<file path="src/rtl/fetch_unit_pkg.sv">
// Shared ISA definitions: word widths, reset/halt encodings, opcodes and fetch FSM states.
package fetch_unit_pkg;

    localparam int unsigned XLEN  = 8;
    localparam int unsigned CNT_W = 16;

    localparam logic [XLEN-1:0] ISA_RESET_PC  = 8'h00;
    localparam logic [XLEN-1:0] ISA_HALT_WORD = 8'hFF;

    // Major opcode encodings (upper nibble of the instruction word)
    localparam logic [3:0] OP_NOP    = 4'h0;
    localparam logic [3:0] OP_LOAD   = 4'h1;
    localparam logic [3:0] OP_STORE  = 4'h2;
    localparam logic [3:0] OP_ADD    = 4'h3;
    localparam logic [3:0] OP_SUB    = 4'h4;
    localparam logic [3:0] OP_BRANCH = 4'hA;
    localparam logic [3:0] OP_SYS    = 4'hF;

    typedef enum logic [1:0] {
        ST_IDLE  = 2'd0,
        ST_RUN   = 2'd1,
        ST_DRAIN = 2'd2,
        ST_HALT  = 2'd3
    } fetch_state_e;

    // Next sequential fetch address; wraps 0xFF -> 0x00
    function automatic logic [XLEN-1:0] pc_inc(input logic [XLEN-1:0] pc);
        return XLEN'(pc + XLEN'(1));
    endfunction

endpackage

</file>
<file path="src/rtl/fetch_unit_if.sv">
// Fetch-side bus: ROM address/data, decode handshake and execute redirect.
interface fetch_unit_if;
    import fetch_unit_pkg::*;

    logic [XLEN-1:0] address_o;
    logic [XLEN-1:0] instruction_i;
    logic [XLEN-1:0] instr_o;
    logic [XLEN-1:0] pc_o;
    logic            valid_o;
    logic            ready_i;
    logic            branch_taken_i;
    logic [XLEN-1:0] branch_target_i;

    modport master (
        output address_o, instr_o, pc_o, valid_o,
        input  instruction_i, ready_i, branch_taken_i, branch_target_i
    );

    modport slave (
        input  address_o, instr_o, pc_o, valid_o,
        output instruction_i, ready_i, branch_taken_i, branch_target_i
    );

endinterface

</file>
<file path="src/rtl/fetch_unit_sat_counter.sv">
// Saturating up-counter with synchronous clear; clear wins over increment.
module sat_counter #(
    parameter int unsigned WIDTH = 16
) (
    input  logic             clk,
    input  logic             rst_n,
    input  logic             clr,
    input  logic             inc,
    output logic [WIDTH-1:0] count
);

    // Count up, sticking at all-ones
    always_ff @(posedge clk or negedge rst_n) begin
        if (!rst_n) begin
            count <= '0;
        end else if (clr) begin
            count <= '0;
        end else if (inc && (count != '1)) begin
            count <= count + WIDTH'(1);
        end
    end

endmodule

</file>
<file path="src/rtl/fetch_unit.sv">
// Instruction fetch: walks a combinational ROM, buffers one word for decode,
// handles decode back-pressure, execute redirects and halt-word detection.
module fetch_unit
    import fetch_unit_pkg::*;
#(
    parameter logic [XLEN-1:0] RESET_PC  = ISA_RESET_PC,
    parameter logic [XLEN-1:0] HALT_WORD = ISA_HALT_WORD
) (
    input  logic               clk_i,
    input  logic               rst_n_i,
    input  logic               start_i,
    output logic               halted_o,
    output logic [CNT_W-1:0]   fetch_count_o,
    fetch_unit_if.master       bus
);

    fetch_state_e    state_q, state_next;
    logic [XLEN-1:0] pc_q, pc_next;
    logic [XLEN-1:0] instr_q, instr_next;
    logic [XLEN-1:0] pc_out_q, pc_out_next;
    logic            valid_q, valid_next;
    logic            halted_q;
    logic            cnt_inc, cnt_clr;
    logic            can_accept;
    logic            is_halt_word;

    // State register
    always_ff @(posedge clk_i or negedge rst_n_i) begin
        if (!rst_n_i) begin
            state_q <= ST_IDLE;
        end else begin
            state_q <= state_next;
        end
    end

    // Next-state and datapath update selection
    always_comb begin
        state_next   = state_q;
        pc_next      = pc_q;
        instr_next   = instr_q;
        pc_out_next  = pc_out_q;
        valid_next   = valid_q;
        cnt_inc      = 1'b0;
        cnt_clr      = 1'b0;
        can_accept   = !valid_q || bus.ready_i;
        is_halt_word = (bus.instruction_i == HALT_WORD);

        case (state_q)
            ST_IDLE: begin
                if (start_i) begin
                    pc_next    = RESET_PC;
                    state_next = ST_RUN;
                end
            end

            ST_RUN: begin
                if (bus.branch_taken_i) begin
                    // Redirect beats stall, fetch and halt detection
                    pc_next    = bus.branch_target_i;
                    valid_next = 1'b0;
                end else if (can_accept) begin
                    if (is_halt_word) begin
                        valid_next = 1'b0;
                        state_next = ST_DRAIN;
                    end else begin
                        instr_next  = bus.instruction_i;
                        pc_out_next = pc_q;
                        valid_next  = 1'b1;
                        pc_next     = pc_inc(pc_q);
                        cnt_inc     = 1'b1;
                    end
                end
            end

            ST_DRAIN: begin
                if (bus.branch_taken_i) begin
                    pc_next    = bus.branch_target_i;
                    valid_next = 1'b0;
                    state_next = ST_RUN;
                end else if (valid_q && bus.ready_i) begin
                    valid_next = 1'b0;
                end else if (!valid_q) begin
                    state_next = ST_HALT;
                end
            end

            ST_HALT: begin
                if (start_i) begin
                    pc_next    = RESET_PC;
                    cnt_clr    = 1'b1;
                    state_next = ST_RUN;
                end
            end

            default: begin
                state_next = ST_IDLE;
            end
        endcase
    end

    // PC, decode buffer and halt flag registers
    always_ff @(posedge clk_i or negedge rst_n_i) begin
        if (!rst_n_i) begin
            pc_q     <= RESET_PC;
            instr_q  <= '0;
            pc_out_q <= '0;
            valid_q  <= 1'b0;
            halted_q <= 1'b0;
        end else begin
            pc_q     <= pc_next;
            instr_q  <= instr_next;
            pc_out_q <= pc_out_next;
            valid_q  <= valid_next;
            halted_q <= (state_next == ST_HALT);
        end
    end

    sat_counter #(
        .WIDTH (CNT_W)
    ) u_fetch_count (
        .clk   (clk_i),
        .rst_n (rst_n_i),
        .clr   (cnt_clr),
        .inc   (cnt_inc),
        .count (fetch_count_o)
    );

    assign bus.address_o = pc_q;
    assign bus.instr_o   = instr_q;
    assign bus.pc_o      = pc_out_q;
    assign bus.valid_o   = valid_q;
    assign halted_o      = halted_q;

endmodule

</file>
<file path="src/flat_wrapper.sv">
// flat-port wrapper written by rule: the top's interface ports become plain ports
module fetch_unit_flat import fetch_unit_pkg::*;
#(
    parameter logic [XLEN-1:0] RESET_PC  = ISA_RESET_PC,
    parameter logic [XLEN-1:0] HALT_WORD = ISA_HALT_WORD
)
  (clk_i, rst_n_i, start_i, halted_o, fetch_count_o, bus_address_o, bus_instr_o, bus_pc_o, bus_valid_o, bus_instruction_i, bus_ready_i, bus_branch_taken_i, bus_branch_target_i);
  fetch_unit_if bus_i ();
  input  logic clk_i;
  input  logic rst_n_i;
  input  logic start_i;
  output logic halted_o;
  output logic [CNT_W-1:0] fetch_count_o;
  output wire logic [$bits(bus_i.address_o)-1:0] bus_address_o;
  output wire logic [$bits(bus_i.instr_o)-1:0] bus_instr_o;
  output wire logic [$bits(bus_i.pc_o)-1:0] bus_pc_o;
  output wire logic [$bits(bus_i.valid_o)-1:0] bus_valid_o;
  input wire logic [$bits(bus_i.instruction_i)-1:0] bus_instruction_i;
  input wire logic [$bits(bus_i.ready_i)-1:0] bus_ready_i;
  input wire logic [$bits(bus_i.branch_taken_i)-1:0] bus_branch_taken_i;
  input wire logic [$bits(bus_i.branch_target_i)-1:0] bus_branch_target_i;
  assign bus_address_o = bus_i.address_o;
  assign bus_instr_o = bus_i.instr_o;
  assign bus_pc_o = bus_i.pc_o;
  assign bus_valid_o = bus_i.valid_o;
  assign bus_i.instruction_i = bus_instruction_i;
  assign bus_i.ready_i = bus_ready_i;
  assign bus_i.branch_taken_i = bus_branch_taken_i;
  assign bus_i.branch_target_i = bus_branch_target_i;
  fetch_unit #(.RESET_PC(RESET_PC), .HALT_WORD(HALT_WORD)) u_core (.clk_i(clk_i), .rst_n_i(rst_n_i), .start_i(start_i), .halted_o(halted_o), .fetch_count_o(fetch_count_o), .bus(bus_i));
endmodule
</file>
<file path="config.mk">
export PLATFORM = asap7
export DESIGN_NAME = fetch_unit_flat
export DESIGN_NICKNAME = d
export VERILOG_FILES = /design/src/rtl/fetch_unit_pkg.sv /design/src/rtl/fetch_unit_if.sv /design/src/rtl/fetch_unit_sat_counter.sv /design/src/rtl/fetch_unit.sv /design/src/flat_wrapper.sv
export SDC_FILE = /design/constraint.sdc
export NUM_CORES = 1
export LEC_CHECK = 0
export BUFFER_PORTS_ARGS = -buffer_cell BUFx2_ASAP7_75t_R
export CORE_MARGIN = 2
export CORE_UTILIZATION = 55
export CORNER = TC
export CTS_CLUSTER_SIZE = 28
export DETAILED_ROUTE_END_ITERATION = 7
export MAX_ROUTING_LAYER = M5
export PLACE_DENSITY = 0.94
export SYNTH_ARGS = -nofsm -noshare
export SYNTH_HDL_FRONTEND = slang
export SYNTH_HIERARCHICAL = 1
export SYNTH_MINIMUM_KEEP_SIZE = 0
export SYNTH_SLANG_ARGS = --single-unit
</file>
<file path="constraint.sdc">
# times in ps, capacitances in fF
create_clock -name clk_i -period 430 [get_ports clk_i]
set_input_delay 21.5 -clock clk_i [delete_from_list [all_inputs] [get_ports clk_i]]
set_output_delay 21.5 -clock clk_i [all_outputs]
set_load 1 [all_outputs]
</file>
==> impl_metrics.py <==
metrics = {
    "detailed_routing": {
        "first_iter_violations": 156,
        "drtAntennaViolNets": 0,
        "avgViaCountPerCell": 6.61,
        "dr.pass1.iters": 4,
        "vias": 2843,
        "post_drt_wl_per_cell_um": 1.80,
        "routed_wl_um": 776,
        "drc": 0,
    },
    "layout": {
        "nNetsFinal": 394,
        "drive_gt1_frac": 0.356,
        "syn2layout_area_growth_pct": 26.9,
        "antenna_cells": 0,
        "layout_common_cells": "BUFx2, INVx1, DFFASRHQNx1, TIEHIx1, AO21x1",
        "final_util": 0.741,
        "final_common_cell": "BUFx2",
    },
    "timing": {
        "setup_viol": 0,
        "finalCriticalPeriod_ps": 369,
        "rsz0062_at_grt": "false",
        "clock.fmax_ghz": 2.71,
        "fin_skew_ps": 6.65,
        "final-hold-violation-count": 0,
        "max-slew-margin-rel": 0.397,
        "worst_pin_slew_ps": 193,
        "maxSlewViolCount": 0,
        "fin_hold_ws_ps": 5.57,
        "fin_ws_ps": 60.8,
        "min_period_over_period": 0.859,
        "setup_tns_ps": 0,
    },
    "floorplanning": {
        "io_pins": 63,
        "die_h_um": 12.0,
        "dieWidth_um": 12.0,
        "die-area_um2": 143,
        "initial_core_util": 0.584,
        "design.core.area_um2": 59.6,
        "rows": 28,
    },
    "synth": {
        "syn_area_per_cell_um2": 0.138,
        "synth_area_um2": 34.8,
        "synth_cells": 252,
        "ys_warn_count": 34,
        "synth-seq-cells": 44,
        "ys_dominant_reg_cell": "DFFASRHQNx1",
        "synth-async-reset-ratio": 1.00,
        "synth_cell_types": 31,
        "yosysSeqAreaShare": 0.479,
    },
    "placement": {
        "pre_cts_slack_ps": 61.6,
        "place_hpwl_um": 578,
        "place_congestion": 0.590,
        "port_buffers": 62,
    },
    "power_and_ir_drop": {
        "p_comb_frac": 0.351,
        "max-vdd-ir-drop_mv": 2.33,
        "p_sw_uw": 123,
        "p_clk_frac": 0.189,
        "powerDensity_nw_per_um2": 8090,
        "p_seq_frac": 0.460,
        "total_power_uw": 357,
        "power_leakage_nw": 28.9,
        "p_int_uw": 234,
        "sw_frac_of_total": 0.345,
    },
    "clocking": {
        "clockRootBuffer": "BUFx2",
        "cts_max_level": 2,
        "clkTransAtPathRegs_ps": 43,
        "tritoncts": "done",
        "clock_path_buffers": 2,
        "numCtsBuffers": 5,
        "cts_sinks": 44,
        "cts_setup_buffers": 0,
        "cts_resized": 0,
        "cts_hold_buf": 14,
        "clk_latency_ps": 56,
    },
    "worst_hold_path": {
        "hold_path_depth": 3,
        "hold_path.class": "primary input to register",
    },
    "worst_setup_path": {
        "required_ps": 469,
        "crit_top_cell": "INVx1",
        "crit_arrival_ps": 408,
        "path_cells": "NOR2x1, OA211x2, NAND2x1, INVx1, INVx1, OR3x2, OR3x1, OR2x2, AOI211x1",
        "crit_slowest_cell": "DFFASRHQNx1",
        "cp_top_family": "simple AND/OR/NAND/NOR gates",
        "crit_type": "register to register",
        "critPathMaxFanout": 18,
        "critPathMaxStageDelay_ps": 88,
        "r2r_cells": 9,
        "worstSetupPathDepth": 9,
        "cp-end-kind": "register",
        "cp-start-kind": "register",
        "worstPathBufferInverterCount": 2,
    },
    "job": {
        "drv_cap": 0,
    },
    "run_status": {
        "status": "finished clean",
    },
    "grt": {
        "grt_usage": 0.0867,
        "grt-ovfl-total": 0,
        "grt_pass1_vias": 2561,
        "grt_max_degree": 45,
        "grt_pass1_wl_mm": 1.24,
    },
}
## routing by layer
layer / share of wire / routed length [um] / global-route usage
M2: 0.35 / 275 / 0.155
M3: 0.47 / 368 / 0.128
M4: 0.13 / 97 / 0.0226
M5: 0.044 / 34 / 0.0191
M6: 0 / 0 / -
M7: 0 / 0 / -
## per-stage QoR
stage,cell area [um2],instances
after detailed placement,42.2,406
after global placement,42.2,406
after global routing,44.1,430
after CTS,44.0,428
final,44.1,430
after floorplan,36.6,294
## cell type report
cell class	instances	area [um2]
clock buffer	7	0.714
clock inverter	1	0.0729
fill	309	15.5
inverter	51	2.23
multi-input combinational	147	15.0
sequential	44	16.7
tap	56	1.63
tie	44	1.92
timing repair buffer	80	5.86
## logic make-up (layout without fill, tap and decap cells)
| logic type | after synthesis | after routing | share of synthesized area |
|---|---|---|---|
| buffers and inverters | 59 | 139 | 0.0859 |
| AND/OR/NAND/NOR | 73 | 73 | 0.192 |
| AO/OA/AOI/OAI | 72 | 72 | 0.231 |
| XOR/XNOR | 2 | 2 | 0.00964 |
| flip-flops | 44 | 44 | 0.479 |
| other | 2 | 44 | 0.00251 |
## power groups by stage
stage / sequential [mW] / combinational [mW] / clock, mW
2_1_floorplan: 0.162 / 0.0845 / 0
3_3_place_gp: 0.167 / 0.122 / 0
3_5_place_dp: 0.167 / 0.124 / 0
4_1_cts: 0.164 / 0.126 / 0.0678
5_1_grt: 0.166 / 0.133 / 0.0716
6_report: 0.164 / 0.125 / 0.0675
## path summary, 6_finish.rpt
kind,slack [ps],to,startpoint
min in group asynchronous,16,u_core/u_fetch_count/count[13],rst_n_i
max,61,u_core/u_fetch_count/count[10],u_core/state_q[0]
min reg2reg,61,u_core/u_fetch_count/count[15],u_core/u_fetch_count/count[15]
min,6,u_core/bus.address_o[2],bus_branch_target_i[2]
max reg2reg,61,u_core/u_fetch_count/count[10],u_core/state_q[0]
max in group asynchronous,375,u_core/bus.address_o[7],rst_n_i
## registers in the layout, indices dropped and copies added, names as in the netlist
register / count
u_core/bus.address_o: 8
u_core/bus.instr_o: 8
u_core/bus.pc_o: 8
u_core/bus.valid_o: 1
u_core/halted_o: 1
u_core/state_q: 2
u_core/u_fetch_count/count: 16
## cell usage after synthesis, drive strengths merged, types with 4 or more instances
library cell | number | area (um2)
NOR2 | 6 | 0.583
OR2 | 4 | 0.350
INV | 51 | 2.23
AND2 | 9 | 0.787
AO21 | 23 | 2.01
OR4 | 11 | 1.14
OA211 | 9 | 1.05
OR3 | 11 | 0.977
AO221 | 7 | 1.12
NAND2 | 11 | 0.962
AOI21 | 5 | 0.583
AND3 | 19 | 1.68
OAI21 | 5 | 0.583
AO32 | 7 | 0.816
DFFASRHQN | 44 | 16.7
BUF | 8 | 0.758
OA21 | 11 | 1.12
## worst register-to-register path, stage by stage (launching register included)
cell and delay (ps):
DFFASRHQNx1 88, NOR2x1 24, OA211x2 58, NAND2x1 22, INVx1 12, INVx1 19, OR3x2 47, OR3x1 40
OR2x2 29, AOI211x1 15
Note: power is estimated with default switching activity, not from simulation.
